[src/rtl/mem_stage_lsu.sv]
// Memory-stage load/store unit: turns one EX/MEM load or store into a single
// word-aligned request/ready bus transaction, with lane steering and extension.
module mem_stage_lsu #(
  parameter int TIMEOUT_CYCLES = 255
) (
  input  logic        clk,
  input  logic        rst,
  input  logic        mem_load,
  input  logic        mem_store,
  input  logic [2:0]  mem_funct3,
  input  logic [31:0] mem_addr,
  input  logic [31:0] mem_store_data,
  output logic        bus_req,
  output logic        bus_we,
  output logic [31:0] bus_addr,
  output logic [31:0] bus_wdata,
  output logic [3:0]  bus_wstrb,
  input  logic        bus_ready,
  input  logic [31:0] bus_rdata,
  output logic [31:0] mem_read_data,
  output logic        mem_wb_load,
  output logic        mem_stall,
  output logic        misalign_err,
  output logic        bus_err
);

  typedef enum logic [1:0] {
    S_IDLE = 2'd0,
    S_BUSY = 2'd1,
    S_DONE = 2'd2
  } state_t;

  localparam logic [15:0] LP_CNT_LAST = 16'(TIMEOUT_CYCLES - 1);

  state_t      r_state;
  logic [15:0] r_cnt;
  logic [2:0]  r_funct3;
  logic [1:0]  r_off;

  logic        w_access;
  logic        w_legal;
  logic        w_aligned;
  logic        w_go;
  logic [31:0] w_wdata;
  logic [3:0]  w_wstrb;
  logic [7:0]  w_byte;
  logic [15:0] w_half;
  logic [31:0] w_load_fmt;

  assign w_access    = mem_load | mem_store;
  assign w_go        = w_access & w_legal & w_aligned;
  assign mem_wb_load = mem_load;
  assign mem_stall   = ((r_state == S_IDLE) & w_go) | (r_state == S_BUSY);

  always_comb begin
    w_legal = 1'b0;
    case (mem_funct3)
      3'b000, 3'b001, 3'b010: w_legal = w_access;
      3'b100, 3'b101:         w_legal = mem_load;
      default:                w_legal = 1'b0;
    endcase
  end

  always_comb begin
    w_aligned = 1'b0;
    case (mem_funct3[1:0])
      2'b00:   w_aligned = 1'b1;
      2'b01:   w_aligned = ~mem_addr[0];
      2'b10:   w_aligned = (mem_addr[1:0] == 2'b00);
      default: w_aligned = 1'b0;
    endcase
  end

  // Store data is replicated across lanes; the strobes pick the live lane.
  always_comb begin
    w_wdata = mem_store_data;
    w_wstrb = 4'hF;
    case (mem_funct3[1:0])
      2'b00: begin
        w_wdata = {4{mem_store_data[7:0]}};
        w_wstrb = 4'b0001 << mem_addr[1:0];
      end
      2'b01: begin
        w_wdata = {2{mem_store_data[15:0]}};
        w_wstrb = 4'b0011 << mem_addr[1:0];
      end
      default: begin
        w_wdata = mem_store_data;
        w_wstrb = 4'hF;
      end
    endcase
  end

  always_comb begin
    w_byte = bus_rdata[7:0];
    case (r_off)
      2'd0:    w_byte = bus_rdata[7:0];
      2'd1:    w_byte = bus_rdata[15:8];
      2'd2:    w_byte = bus_rdata[23:16];
      default: w_byte = bus_rdata[31:24];
    endcase
    w_half = r_off[1] ? bus_rdata[31:16] : bus_rdata[15:0];
    case (r_funct3)
      3'b000:  w_load_fmt = {{24{w_byte[7]}}, w_byte};
      3'b001:  w_load_fmt = {{16{w_half[15]}}, w_half};
      3'b100:  w_load_fmt = {24'h0, w_byte};
      3'b101:  w_load_fmt = {16'h0, w_half};
      default: w_load_fmt = bus_rdata;
    endcase
  end

  always_ff @(posedge clk) begin
    if (rst) begin
      r_state       <= S_IDLE;
      r_cnt         <= 16'd0;
      r_funct3      <= 3'd0;
      r_off         <= 2'd0;
      bus_req       <= 1'b0;
      bus_we        <= 1'b0;
      bus_addr      <= 32'd0;
      bus_wdata     <= 32'd0;
      bus_wstrb     <= 4'd0;
      mem_read_data <= 32'd0;
      misalign_err  <= 1'b0;
      bus_err       <= 1'b0;
    end else begin
      misalign_err <= 1'b0;
      bus_err      <= 1'b0;
      case (r_state)
        S_IDLE: begin
          if (w_go) begin
            bus_req   <= 1'b1;
            bus_we    <= mem_store;
            bus_addr  <= {mem_addr[31:2], 2'b00};
            bus_wdata <= mem_store ? w_wdata : 32'd0;
            bus_wstrb <= mem_store ? w_wstrb : 4'd0;
            r_funct3  <= mem_funct3;
            r_off     <= mem_addr[1:0];
            r_cnt     <= 16'd0;
            r_state   <= S_BUSY;
          end else if (w_access) begin
            misalign_err  <= 1'b1;
            mem_read_data <= 32'd0;
          end
        end
        S_BUSY: begin
          // A ready on the final allowed cycle completes rather than aborts.
          if (bus_ready) begin
            bus_req       <= 1'b0;
            mem_read_data <= bus_we ? 32'd0 : w_load_fmt;
            r_state       <= S_DONE;
          end else if (r_cnt == LP_CNT_LAST) begin
            bus_req       <= 1'b0;
            bus_err       <= 1'b1;
            mem_read_data <= 32'd0;
            r_state       <= S_DONE;
          end else begin
            r_cnt <= r_cnt + 16'd1;
          end
        end
        S_DONE: begin
          r_state <= S_IDLE;
        end
        default: begin
          r_state <= S_IDLE;
        end
      endcase
    end
  end

endmodule

[config.mk]
export PLATFORM = asap7
export DESIGN_NAME = mem_stage_lsu
export DESIGN_NICKNAME = d
export VERILOG_FILES = /design/src/rtl/mem_stage_lsu.sv
export SDC_FILE = /design/constraint.sdc
export NUM_CORES = 1
export LEC_CHECK = 0
export ABC_AREA = 1
export ABC_CLOCK_PERIOD_IN_PS = 200
export BUFFER_PORTS_ARGS = -buffer_cell BUFx2_ASAP7_75t_R
export CAP_MARGIN = 30
export CELL_PAD_IN_SITES_DETAIL_PLACEMENT = 1
export CELL_PAD_IN_SITES_GLOBAL_PLACEMENT = 1
export CORE_UTILIZATION = 37
export CORNER = BC
export DETAILED_ROUTE_END_ITERATION = 10
export PLACE_DENSITY = 0.87
export SYNTH_ARGS = -nofsm -noshare
export SYNTH_HDL_FRONTEND = slang
export SYNTH_SLANG_ARGS = --single-unit
[constraint.sdc]
# times in ps, capacitances in fF
create_clock -name clk -period 200 [get_ports clk]
set_input_delay 20 -clock clk [delete_from_list [all_inputs] [get_ports clk]]
set_output_delay 20 -clock clk [all_outputs]
set_load 2 [all_outputs]
# Yosys cells after proc, flatten, opt, wreduce, memory -nomap -nowiden
# Cells that the tools add are included.
[word_totals]
ff_bits = 125
out_inout_bits = 106
elab_cells = 87
[classes]
add_sub_neg = 1
eq_ne = 19
shift = 2
mux = 29
n_bitwise = 8
n_reduce_logical = 16
[op_table]
columns = ["cell", "n"]
rows = [
  ["two-way mux 32 bit", 6],
  ["case mux 32 bit (2 select lines)", 2],
  ["case mux 32 bit (4 select lines)", 1],
  ["two-way mux 16 bit", 4],
  ["case mux 16 bit (2 select lines)", 1],
  ["case mux 8 bit (3 select lines)", 1],
  ["adder 16 x 1 -> 16 bit, second input constant", 1],
  ["== test 16 x 8 -> 1 bit, second input constant", 1],
  ["== test 3 bit, second input constant", 4],
  ["inequality test 2 bit, second input constant", 5],
  ["OR reduction 3 bit", 3],
  ["logical NOT 2 bit", 4],
  ["case mux 4 bit (2 select lines)", 1],
  ["AND reduction 4 bit", 2],
  ["== test 2 x 1 -> 1 bit, second input constant", 3],
  ["== test 3 x 1 -> 1 bit, second input constant", 2],
  ["logical NOT 3 bit", 2],
  ["two-way mux 2 bit", 3],
  ["two-way mux 1 bit", 5],
  ["== test 2 bit, second input constant", 2],
  ["two-way mux 4 bit", 1],
  ["case mux 1 bit (2 select lines)", 2],
  ["case mux 2 bit (2 select lines)", 1],
  ["AND reduction 2 bit", 2],
  ["11 further kinds", 16],
]

# Longest topological paths before layout
# Gate-level depths: netlist of run 1.
[depth]
depth_word = 7
depth_mapped = 10

# Worst setup path before layout of run 1
# No wires, ideal clock.
[synth_timing]
kind = "register -> register"
start = "reg r_cnt[0]"
end = "reg r_cnt[12]"
setup_time_ps = 10.2
arrival_ps = 186.4
required_ps = 189.8
setup_slack_ps = 3.4
stages_incl_launch_ff = 10
n_path_buf = 0
period_less_slack_ps = 196.6
path_cell_list = "DFFHQNx1 -> NOR2x1 -> NAND2x1 -> NOR2x1 -> NAND3x1 -> INVx1 -> NAND2x1 -> OAI21x1 -> NAND2x1 -> NOR2x1"
[synth_between]
elab_chain_cells = 4
word_cells_on_any_way = 7
classes_between = "add/sub (1); eq/ne (2); mux (3); reduce/logical (1)"
[synth_lines]
columns = ["element", "line", "source"]
rows = [
  ["from (decl)", "36", "logic [15:0] r_cnt;"],
  ["from (signal assigned)", "158", "r_cnt <= r_cnt + 16'd1;"],
  ["adder 16 x 1 -> 16 bit", "158", ""],
  ["two-way mux 16 bit", "152", "end else if (r_cnt == LP_CNT_LAST) begin"],
  ["two-way mux 16 bit", "148", "if (bus_ready) begin"],
  ["case mux 16 bit (2 select lines)", "129", "case (r_state)"],
]
# Several ways; a longest one is shown, not always the timed one. The select of a mux whose other input is x is not followed.
# A chain may end at the register's enable or synchronous reset.

# Worst setup path after layout of run 1
[layout_timing]
start = "reg r_state[1]"
end = "out mem_stall"
[layout_between]
elab_chain_cells = 3
word_cells_on_any_way = 4
classes_between = "eq/ne (1); bitwise (2); reduce/logical (1)"
[layout_lines]
columns = ["element", "line", "source"]
rows = [
  ["from (decl)", "35", "state_t r_state;"],
  ["from (signal assigned)", "114", "r_state <= S_IDLE;"],
  ["from (signal assigned)", "140", "r_state <= S_BUSY;"],
  ["from (signal assigned)", "151", "r_state <= S_DONE;"],
  ["logical NOT 2 bit", "53", "assign mem_stall = ((r_state == S_IDLE) & w_go) | (r_state == S_BUSY);"],
  ["bitwise AND 1 bit", "53", ""],
  ["OR 1 bit *", "53", ""],
  ["to (decl)", "22", "output logic mem_stall,"],
]
# Mark *: on every way between the ends. The rest lies on a longest branch, timed or not.

==> results.json, run 1 <==
{
  "status": "completed",
  "hpwl_um": 1952,
  "ys_ff_latch": 125,
  "m3WireLength_um": 1680,
  "num_rows": 60,
  "yosys_warnings": 1,
  "r2r-end": "mem_read_data[16]",
  "rr_worst_depth": 8,
  "cellPowerDensity_mw_per_mm2": 20770,
  "synth_top_cell_area_share": 0.3630,
  "fp.dieW_um": 18.47,
  "worst-endpoint-arrival_ps": 175,
  "worstPathRequired_ps": 180,
  "vias": 8971,
  "htreeDepth": 4,
  "slowest_stage": "DFFHQNx1",
  "overflow": 0,
  "maxSlewHeadroom": 0.5674,
  "hp-class": "input pin to flip-flop",
  "grt_first_pass_wirelength_um": 4850,
  "cts_buffers": 17,
  "cts.reportedPaths.clkPinSlew_ps": 13,
  "gr-usage-all-layers": 0.1121,
  "ctsLongestPathBuffers": 2,
  "timing.final.ws_setup_ps": 4.893,
  "drv_cap": 0,
  "dp_cells": 1147,
  "first_iter_violations": 133,
  "synth_area_um2": 100.4,
  "ys_types": 34,
  "placed_cell_area_um2": 118.2,
  "die_height_um": 18.47,
  "insertion_delay_ps": 62,
  "synthToLayoutAreaGrowth_pct": 40.76,
  "design_area_um2": 141.3,
  "start_util": 0.3776,
  "instances_no_fill": 1387,
  "tightest_slew_ps": 138.4,
  "final_hold_viol_count": 0,
  "ir_drop_uv": 8798,
  "clock_sinks": 125,
  "finClkSkew_ps": 3.395,
  "fmax_mhz": 5125,
  "path_max_fanout": 3,
  "cp-endpoint": "mem_stall",
  "die_area_um2": 341.3,
  "final_core_util": 0.5315,
  "setup_viol": 0,
  "min_period_over_period": 0.9755,
  "r2r_slack_ps": 6,
  "ios": 210,
  "grt_max_degree": 37,
  "yosysTopAreaCell": "DFFHQNx1",
  "dp_slack_ps": 5.175,
  "nets": 1358,
  "whs_ps": 1.291,
  "cts_tree": "done",
  "setup-tns-final_ps": 0,
  "vias_per_cell": 6.468,
  "avgSynthCellArea_um2": 0.1214,
  "n_antenna_cell": 0,
  "slowest_delay_ps": 40,
  "cts_root_buf": "BUFx4",
  "drtPass1Iterations": 4,
  "crit-reg2reg-launch": "r_cnt[1]",
  "drive_above_1_share": 0.5107,
  "ant_nets": 0,
  "route.m4.wl_um": 290,
  "synth-seq-area-share": 0.3630,
  "fin_crit_ps": 195.1,
  "wl_um": 3173,
  "worstSetupPathType": "flip-flop to output port",
  "rsz0062_at_grt": "true",
  "crit_start": "r_state[1]",
  "grt_pass1_vias": 9120,
  "endpoint_kind": "output port",
  "worstHoldPathCells": 5,
  "leakage_nw": 87.91,
  "netlist_instances": 827,
  "route.detailed.wl_per_inst_um": 2.288,
  "total_power_mw": 2.936,
  "slew_violations": 0,
  "wl_m2_um": 1058,
  "port-buffer-count": 207,
  "startpoint_type": "flip-flop",
  "synthTopCellsByArea": "DFFHQNx1 36%, OA21x2 9.8%, OAI21x1 8.2%",
  "drc_errors": 0,
  "core-area_um2": 265.9,
  "gp_congestion": 0.5601,
  "cp_cell_sequence": "INVx1, NOR2x1, BUFx3, INVx3, NAND2x2, BUFx6f"
}
cells in the final DEF, fill, tap and decap left out, types with 4 or more instances in the layout:
master,Yosys,layout
AND2x2,29,28
AND3x1,8,7
AO21x1,36,36
AO22x1,12,12
AOI21x1,55,55
BUFx10,0,16
BUFx2,35,403
BUFx3,8,42
BUFx6f,3,14
DFFHQNx1,125,124
INVx1,163,162
INVx6,1,4
NAND2x1,64,63
NOR2x1,45,45
OA211x2,11,11
OA21x2,96,96
OAI21x1,71,71
OAI22x1,34,34
power by group:
part           switching (mW)  leakage (nW)  internal (mW)  total (mW)
Sequential             0.0230          20.5           1.01        1.03
Combinational           0.374          61.9          0.337       0.711
Clock                   0.523          5.47          0.668        1.19
sequential cells by signal, indices dropped and copies added (netlist names):
register,cells
bus_we,1
misalign_err,1
bus_wstrb,4
mem_read_data,32
bus_addr,30
r_funct3,3
bus_err,1
bus_req,1
r_off,2
r_cnt,16
bus_wdata,32
r_state,2
kinds of logic (layout without fill, tap and decap cells):
group                     after synthesis  count (layout)  synth area share
xor gates and xnor gates                2               2          0.003194
AOI/OAI and AO/OA                     315             315            0.3531
other                                   1               2         0.0004356
buffers and inverters                 221             660            0.1314
DFF                                   125             125            0.3630
and+or+nand+nor                       163             163            0.1488
how the worst min path moves through the flow:
stage	startpoint	endpoint
2_1_floorplan	mem_store_data[0]	bus_wdata[0]
3_3_place_gp	bus_wdata[9]	bus_wdata[9]
3_5_place_dp	bus_wdata[3]	bus_wdata[3]
4_1_cts	bus_rdata[5]	mem_read_data[5]
5_1_grt	bus_rdata[29]	mem_read_data[29]
6_report	bus_rdata[29]	mem_read_data[29]
synthesized netlist by cell type:
cell type and instances:
OR4x1 1, NAND3x1 3, BUFx5 1, OAI21x1 71, BUFx4f 1, NOR2x2 2
XOR2x2 2, OA21x2 96, OAI22x1 34, OR3x1 3, AND3x4 1, BUFx3 8
NAND2x1 64, AND2x2 29, AND4x1 1, TIELOx1 1, BUFx12f 7, NAND2x2 2
INVx6 1, BUFx6f 3, INVx1 163, AOI21x1 55, OA211x2 11, INVx5 1
INVx4 1, BUFx2 35, OR2x2 2, DFFHQNx1 125, NOR2x1 45, AO21x1 36
AND2x4 1, AO22x1 12, AND3x1 8, AND5x1 1
worst max-delay path: cells and delay by family (launching register included):
family,cells,cell delay [ps]
buffers and inverters,4,52
flip-flops,1,40
AND/OR/NAND/NOR,2,18
routing by layer:
layer  vias up  part of all wire  track usage
M1        3516                 -            -
M6           0                 0            0
M5           0             0.045      0.03805
M3         501              0.53       0.2482
M2        4821              0.33       0.2159
M4         133             0.091      0.04118
M7           -                 0            0
cell type report:
class                      instances  area, um^2
timing repair buffer             462       35.72
fill                            1960       124.6
clock buffer                      19       4.243
clock inverter                    13       2.989
sequential                       125       36.46
inverter                         166       7.480
tap                              120       3.499
tie                                2     0.08748
multi-input combinational        480       50.86
what timing repair did:
item / 4_1_cts / 5_1_grt
pin swaps: 2 / 2
gates cloned: 1 / 0
setup buffers: 3 / 7
resized for setup: 3 / 12
endpoints found under the hold margin: 105 / 4
endpoints found under the setup margin: 1 / 48
hold buffers: 193 / 4
Power figures use the tool's default switching activity.
==> run 2: changes to the inputs <==
--- a/config.mk
+++ b/config.mk
@@ -9,7 +9,7 @@
 export ABC_CLOCK_PERIOD_IN_PS = 200
 export BUFFER_PORTS_ARGS = -buffer_cell BUFx2_ASAP7_75t_R
 export CAP_MARGIN = 30
-export CELL_PAD_IN_SITES_DETAIL_PLACEMENT = 1
+export CELL_PAD_IN_SITES_DETAIL_PLACEMENT = 0
 export CELL_PAD_IN_SITES_GLOBAL_PLACEMENT = 1
 export CORE_UTILIZATION = 37
 export CORNER = BC
==> results.json, run 2 (synthesis results as in run 1) <==
{
  "drv_cap": 0,
  "fmax_mhz": 5144,
  "cts_root_buf": "BUFx4",
  "endpoint_kind": "flip-flop",
  "start_util": 0.3776,
  "drc_errors": 0,
  "worst-endpoint-arrival_ps": 242,
  "route.detailed.wl_per_inst_um": 1.852,
  "drtPass1Iterations": 6,
  "first_iter_violations": 159,
  "r2r-end": "mem_read_data[16]",
  "worstPathRequired_ps": 248,
  "final_hold_viol_count": 0,
  "ir_drop_uv": 7813,
  "setup_viol": 0,
  "path_max_fanout": 21,
  "cellPowerDensity_mw_per_mm2": 20580,
  "drive_above_1_share": 0.5071,
  "fin_crit_ps": 194.4,
  "ios": 210,
  "regArea_um2": 36.46,
  "maxSlewHeadroom": 0.5899,
  "setup-tns-final_ps": 0,
  "fillers": 1329,
  "tightest_slew_ps": 131.2,
  "n_antenna_cell": 0,
  "gr-usage-all-layers": 0.09097,
  "layout_common_cells": "402 x BUFx2, 162 x INVx1, 124 x DFFHQNx1",
  "m3WireLength_um": 1216,
  "vias": 8618,
  "hold_path.startpoint": "bus_rdata[17]",
  "clock_sinks": 125,
  "rr_worst_depth": 8,
  "multi_input_area_um2": 50.72,
  "ctsLongestPathBuffers": 2,
  "startpoint_type": "flip-flop",
  "crit-reg2reg-launch": "r_cnt[1]",
  "grt_pass1_vias": 8319,
  "htreeDepth": 4,
  "hp-class": "input pin to flip-flop",
  "ant_nets": 0,
  "grt_max_degree": 37,
  "layout_commonest_cell": "BUFx2",
  "synthToLayoutAreaGrowth_pct": 40.19,
  "cts.reportedPaths.clkPinSlew_ps": 14,
  "overflow": 0,
  "hpwl_um": 1801,
  "slew_violations": 0,
  "cts_buffers": 17,
  "placed_cell_area_um2": 118.2,
  "route.m4.wl_um": 296,
  "reg_top3": "bus_wdata: 32 flops, mem_read_data: 32 flops, bus_addr: 30 flops",
  "die_height_um": 18.47,
  "r2r_slack_ps": 6,
  "finClkSkew_ps": 3.466,
  "worstSetupPathType": "flip-flop to flip-flop",
  "core-area_um2": 265.9,
  "cts_tree": "done",
  "num_rows": 60,
  "status": "completed",
  "insertion_delay_ps": 62,
  "design_area_um2": 140.8,
  "port-buffer-count": 207,
  "cp-endpoint": "mem_read_data[16]",
  "grt_first_pass_wirelength_um": 4034,
  "total_power_mw": 2.897,
  "wl_um": 2560,
  "vias_per_cell": 6.236,
  "fp.dieW_um": 18.47,
  "wl_m2_um": 948,
  "gp_congestion": 0.5601,
  "die_area_um2": 341.3,
  "min_period_over_period": 0.9719,
  "crit_start": "r_cnt[1]",
  "nets": 1353,
  "leakage_nw": 86.56
}
run 2: how the worst min path moves through the flow:
stage | slack [ps] | cells past startpoint | to
after floorplan | 22 | 2 | bus_wdata[0]
after global routing | 0.6 | 5 | mem_read_data[25]
after global placement | 36 | 1 | bus_wdata[9]
after CTS | 0.1 | 4 | bus_wstrb[2]
after detailed placement | 36 | 1 | bus_wdata[20]
final | 1 | 5 | mem_read_data[17]
run 2: power breakdown:
part	leakage (nW)	internal, mW	total (mW)	switching [mW]
combinational	60.6	0.328	0.686	0.359
clock	5.43	0.667	1.18	0.512
sequential	20.5	1.01	1.03	0.0212
total	86.6	2.00	2.90	0.892
run 2: per-stage QoR:
step / hold slack [ps] / std cells / setup WS [ps] / utilization
3_5_place_dp: 35.69 / 1147 / 6.584 / 0.4445
3_3_place_gp: 35.86 / 1147 / 8.163 / 0.4445
6_report: 1.054 / 1382 / 5.613 / 0.5293
2_1_floorplan: 21.74 / 828 / 3.401 / -
5_1_grt: 0.5859 / 1382 / -0.1356 / 0.5293
4_1_cts: 0.1364 / 1377 / 0.9901 / 0.5281
run 2: metal layers:
layer  GRT usage  up-vias  part of all wire
M2        0.1992     4460              0.37
M4       0.04061      119              0.12
M1             -     3506                 -
M5       0.02650        0             0.039
M6             0        0                 0
M3        0.1793      533              0.48
M7             0        -                 0
run 2: critical path: stages, from the launching register on:
cell	delay (ps)
DFFHQNx1	47
NOR2x1	14
AND2x2	17
NAND2x1	10
OAI21x1	14
NAND2x2	20
BUFx6f	23
OAI21x1	13
AOI21x1	9
run 2: what timing repair did:
item                       CTS  global route
setup buffers                2             5
setup endpoints to repair    1            18
cloned                       1             0
pin swaps                    2             3
resized for setup            3             4
hold buffers               195             1
hold endpoints to repair   105             1
run 2: cell type report:
class | count | area share
multi-input combinational | 480 | 0.3603
clock inverter | 13 | 0.02393
inverter | 166 | 0.05303
tie | 2 | 0.0006214
timing repair buffer | 457 | 0.2481
sequential | 125 | 0.2590
tap | 120 | 0.02486
clock buffer | 19 | 0.03014
==> run 3: changes to the inputs <==
--- a/config.mk
+++ b/config.mk
@@ -13,8 +13,11 @@
 export CELL_PAD_IN_SITES_GLOBAL_PLACEMENT = 1
 export CORE_UTILIZATION = 37
 export CORNER = BC
+export CTS_BUF_LIST = BUFx16f_ASAP7_75t_R
 export DETAILED_ROUTE_END_ITERATION = 10
 export PLACE_DENSITY = 0.87
+export REMOVE_ABC_BUFFERS = 1
+export SLEW_MARGIN = 15
 export SYNTH_ARGS = -nofsm -noshare
 export SYNTH_HDL_FRONTEND = slang
 export SYNTH_SLANG_ARGS = --single-unit
==> results.json, run 3 (synthesis results as in run 1) <==
{
  "insertion_delay_ps": 48,
  "drtPass1Iterations": 3,
  "path_max_fanout": 7,
  "ir_drop_uv": 11470,
  "route.detailed.wl_per_inst_um": 1.846,
  "drc_errors": 0,
  "hpwl_um": 1771,
  "final_hold_viol_count": 0,
  "switching_share": 0.3017,
  "htreeDepth": 4,
  "maxSlewHeadroom": 0.7057,
  "num_rows": 60,
  "timing.final.ws_setup_ps": 7.343,
  "first_iter_violations": 152,
  "layout_commonest_cell": "BUFx2",
  "placed_cell_area_um2": 119.7,
  "core-area_um2": 265.9,
  "n_antenna_cell": 0,
  "gp_congestion": 0.5473,
  "leakage_nw": 85.09,
  "clock_sinks": 125,
  "grt_first_pass_wirelength_um": 3811,
  "cts_root_buf": "BUFx16f",
  "fmax_mhz": 5191,
  "status": "completed",
  "drive_above_1_share": 0.4583,
  "cts_buffers": 17,
  "grt_pass1_vias": 7752,
  "cts.reportedPaths.clkPinSlew_ps": 11,
  "overflow": 0,
  "layout_common_cells": "285 x BUFx2, 163 x INVx1, 125 x DFFHQNx1",
  "min_period_over_period": 0.9633,
  "port-buffer-count": 207,
  "tightest_slew_ps": 94.17,
  "worstSetupPathType": "flip-flop to flip-flop",
  "p_sw_mw": 0.9497,
  "ant_nets": 0,
  "startpoint_type": "flip-flop",
  "hp-class": "input pin to flip-flop",
  "drv_cap": 0,
  "rsz0062_at_grt": "false",
  "fp.dieW_um": 18.47,
  "endpoint_kind": "flip-flop",
  "cts_tree": "done",
  "intPower_mw": 2.198,
  "worstPathRequired_ps": 232,
  "pwr-share-comb": 0.203,
  "die_height_um": 18.47,
  "instances_no_fill": 1272,
  "gr-usage-all-layers": 0.08499,
  "reg_top3": "bus_wdata: 32 flops, mem_read_data: 32 flops, bus_addr: 30 flops",
  "power_frac_seq": 0.329,
  "worst-endpoint-arrival_ps": 225,
  "ios": 210,
  "grt_max_degree": 37,
  "dp_cells": 1159,
  "design_area_um2": 134.0,
  "final_core_util": 0.5039,
  "fin_crit_ps": 192.7,
  "die_area_um2": 341.3,
  "ctsLongestPathBuffers": 2,
  "dp_slack_ps": 3.168,
  "power_frac_clock": 0.468,
  "nets": 1243,
  "whs_ps": 0.7709,
  "start_util": 0.3776,
  "vias_per_cell": 6.362,
  "wl_um": 2348,
  "setup_viol": 0,
  "synthToLayoutAreaGrowth_pct": 33.47,
  "finClkSkew_ps": 6.338,
  "cellPowerDensity_mw_per_mm2": 23490,
  "slew_violations": 0,
  "vias": 8093
}
## run 3: cell types whose count changed in the layout (fill, tap and decap cells not counted), sizes merged
cell and change:
BUF -111, INV +6, CKINVDC -5
## run 3: power groups by stage
stage / Clock, mW / Sequential [mW] / Combinational [mW]
after floorplan: 0 / 1.07 / 0.389
after global placement: 0 / 1.06 / 0.601
after detailed placement: 0 / 1.06 / 0.603
after CTS: 1.48 / 1.04 / 0.640
after global routing: 1.51 / 1.04 / 0.669
final: 1.47 / 1.04 / 0.639
## run 3: per-layer routing
metal | global-route usage | share of wire | vias up | wire length (um)
M2 | 0.2027 | 0.41 | 4265 | 972
M4 | 0.03616 | 0.11 | 99 | 259
M3 | 0.1531 | 0.44 | 441 | 1022
M5 | 0.02745 | 0.040 | 2 | 93
M6 | 0 | 0 | 0 | 0
M7 | 0 | 0 | - | 0
M1 | - | - | 3286 | -
## run 3: final timing paths
path            startpoint                end  slack, ps  cells past startpoint
max               r_off[1]  mem_read_data[20]          7                      7
min           bus_rdata[3]   mem_read_data[3]        0.8                      4
max reg2reg       r_off[1]  mem_read_data[20]          7                      7
min reg2reg  bus_wdata[14]      bus_wdata[14]         36                      1
## run 3: critical path: stages, from the launching register on
cell	delay, ps
DFFHQNx1	55
XOR2x2	35
OR2x2	17
NAND2x1	11
AOI21x1	15
BUFx3	21
OAI21x1	10
AOI21x1	10
## run 3: timing repair
item | CTS | global route
endpoints found under the hold margin | 65 | 0
setup buffers | 1 | 2
pin swaps | 1 | 2
gates resized for setup | 2 | 0
endpoints found under the setup margin | 1 | 26
hold buffers | 78 | 0
## run 3: final cells by class
| type | count | area [um^2] |
|---|---|---|
| multi-input cells | 480 | 50.72 |
| tie cells | 2 | 0.08748 |
| fillers | 1333 | 131.9 |
| repair buffers | 347 | 27.48 |
| well taps | 120 | 3.499 |
| clock inverters | 14 | 2.566 |
| inverters | 166 | 7.436 |
| clock buffers | 18 | 5.774 |
| flip-flops and latches | 125 | 36.45 |
## run 3: per-stage QoR
step / TNS (ps) / total power [mW]
finish: 0 / 3.148
CTS: 0 / 3.161
global route: 0 / 3.219
global placement: 0 / 1.663
floorplan: -4526 / 1.456
detailed placement: 0 / 1.665
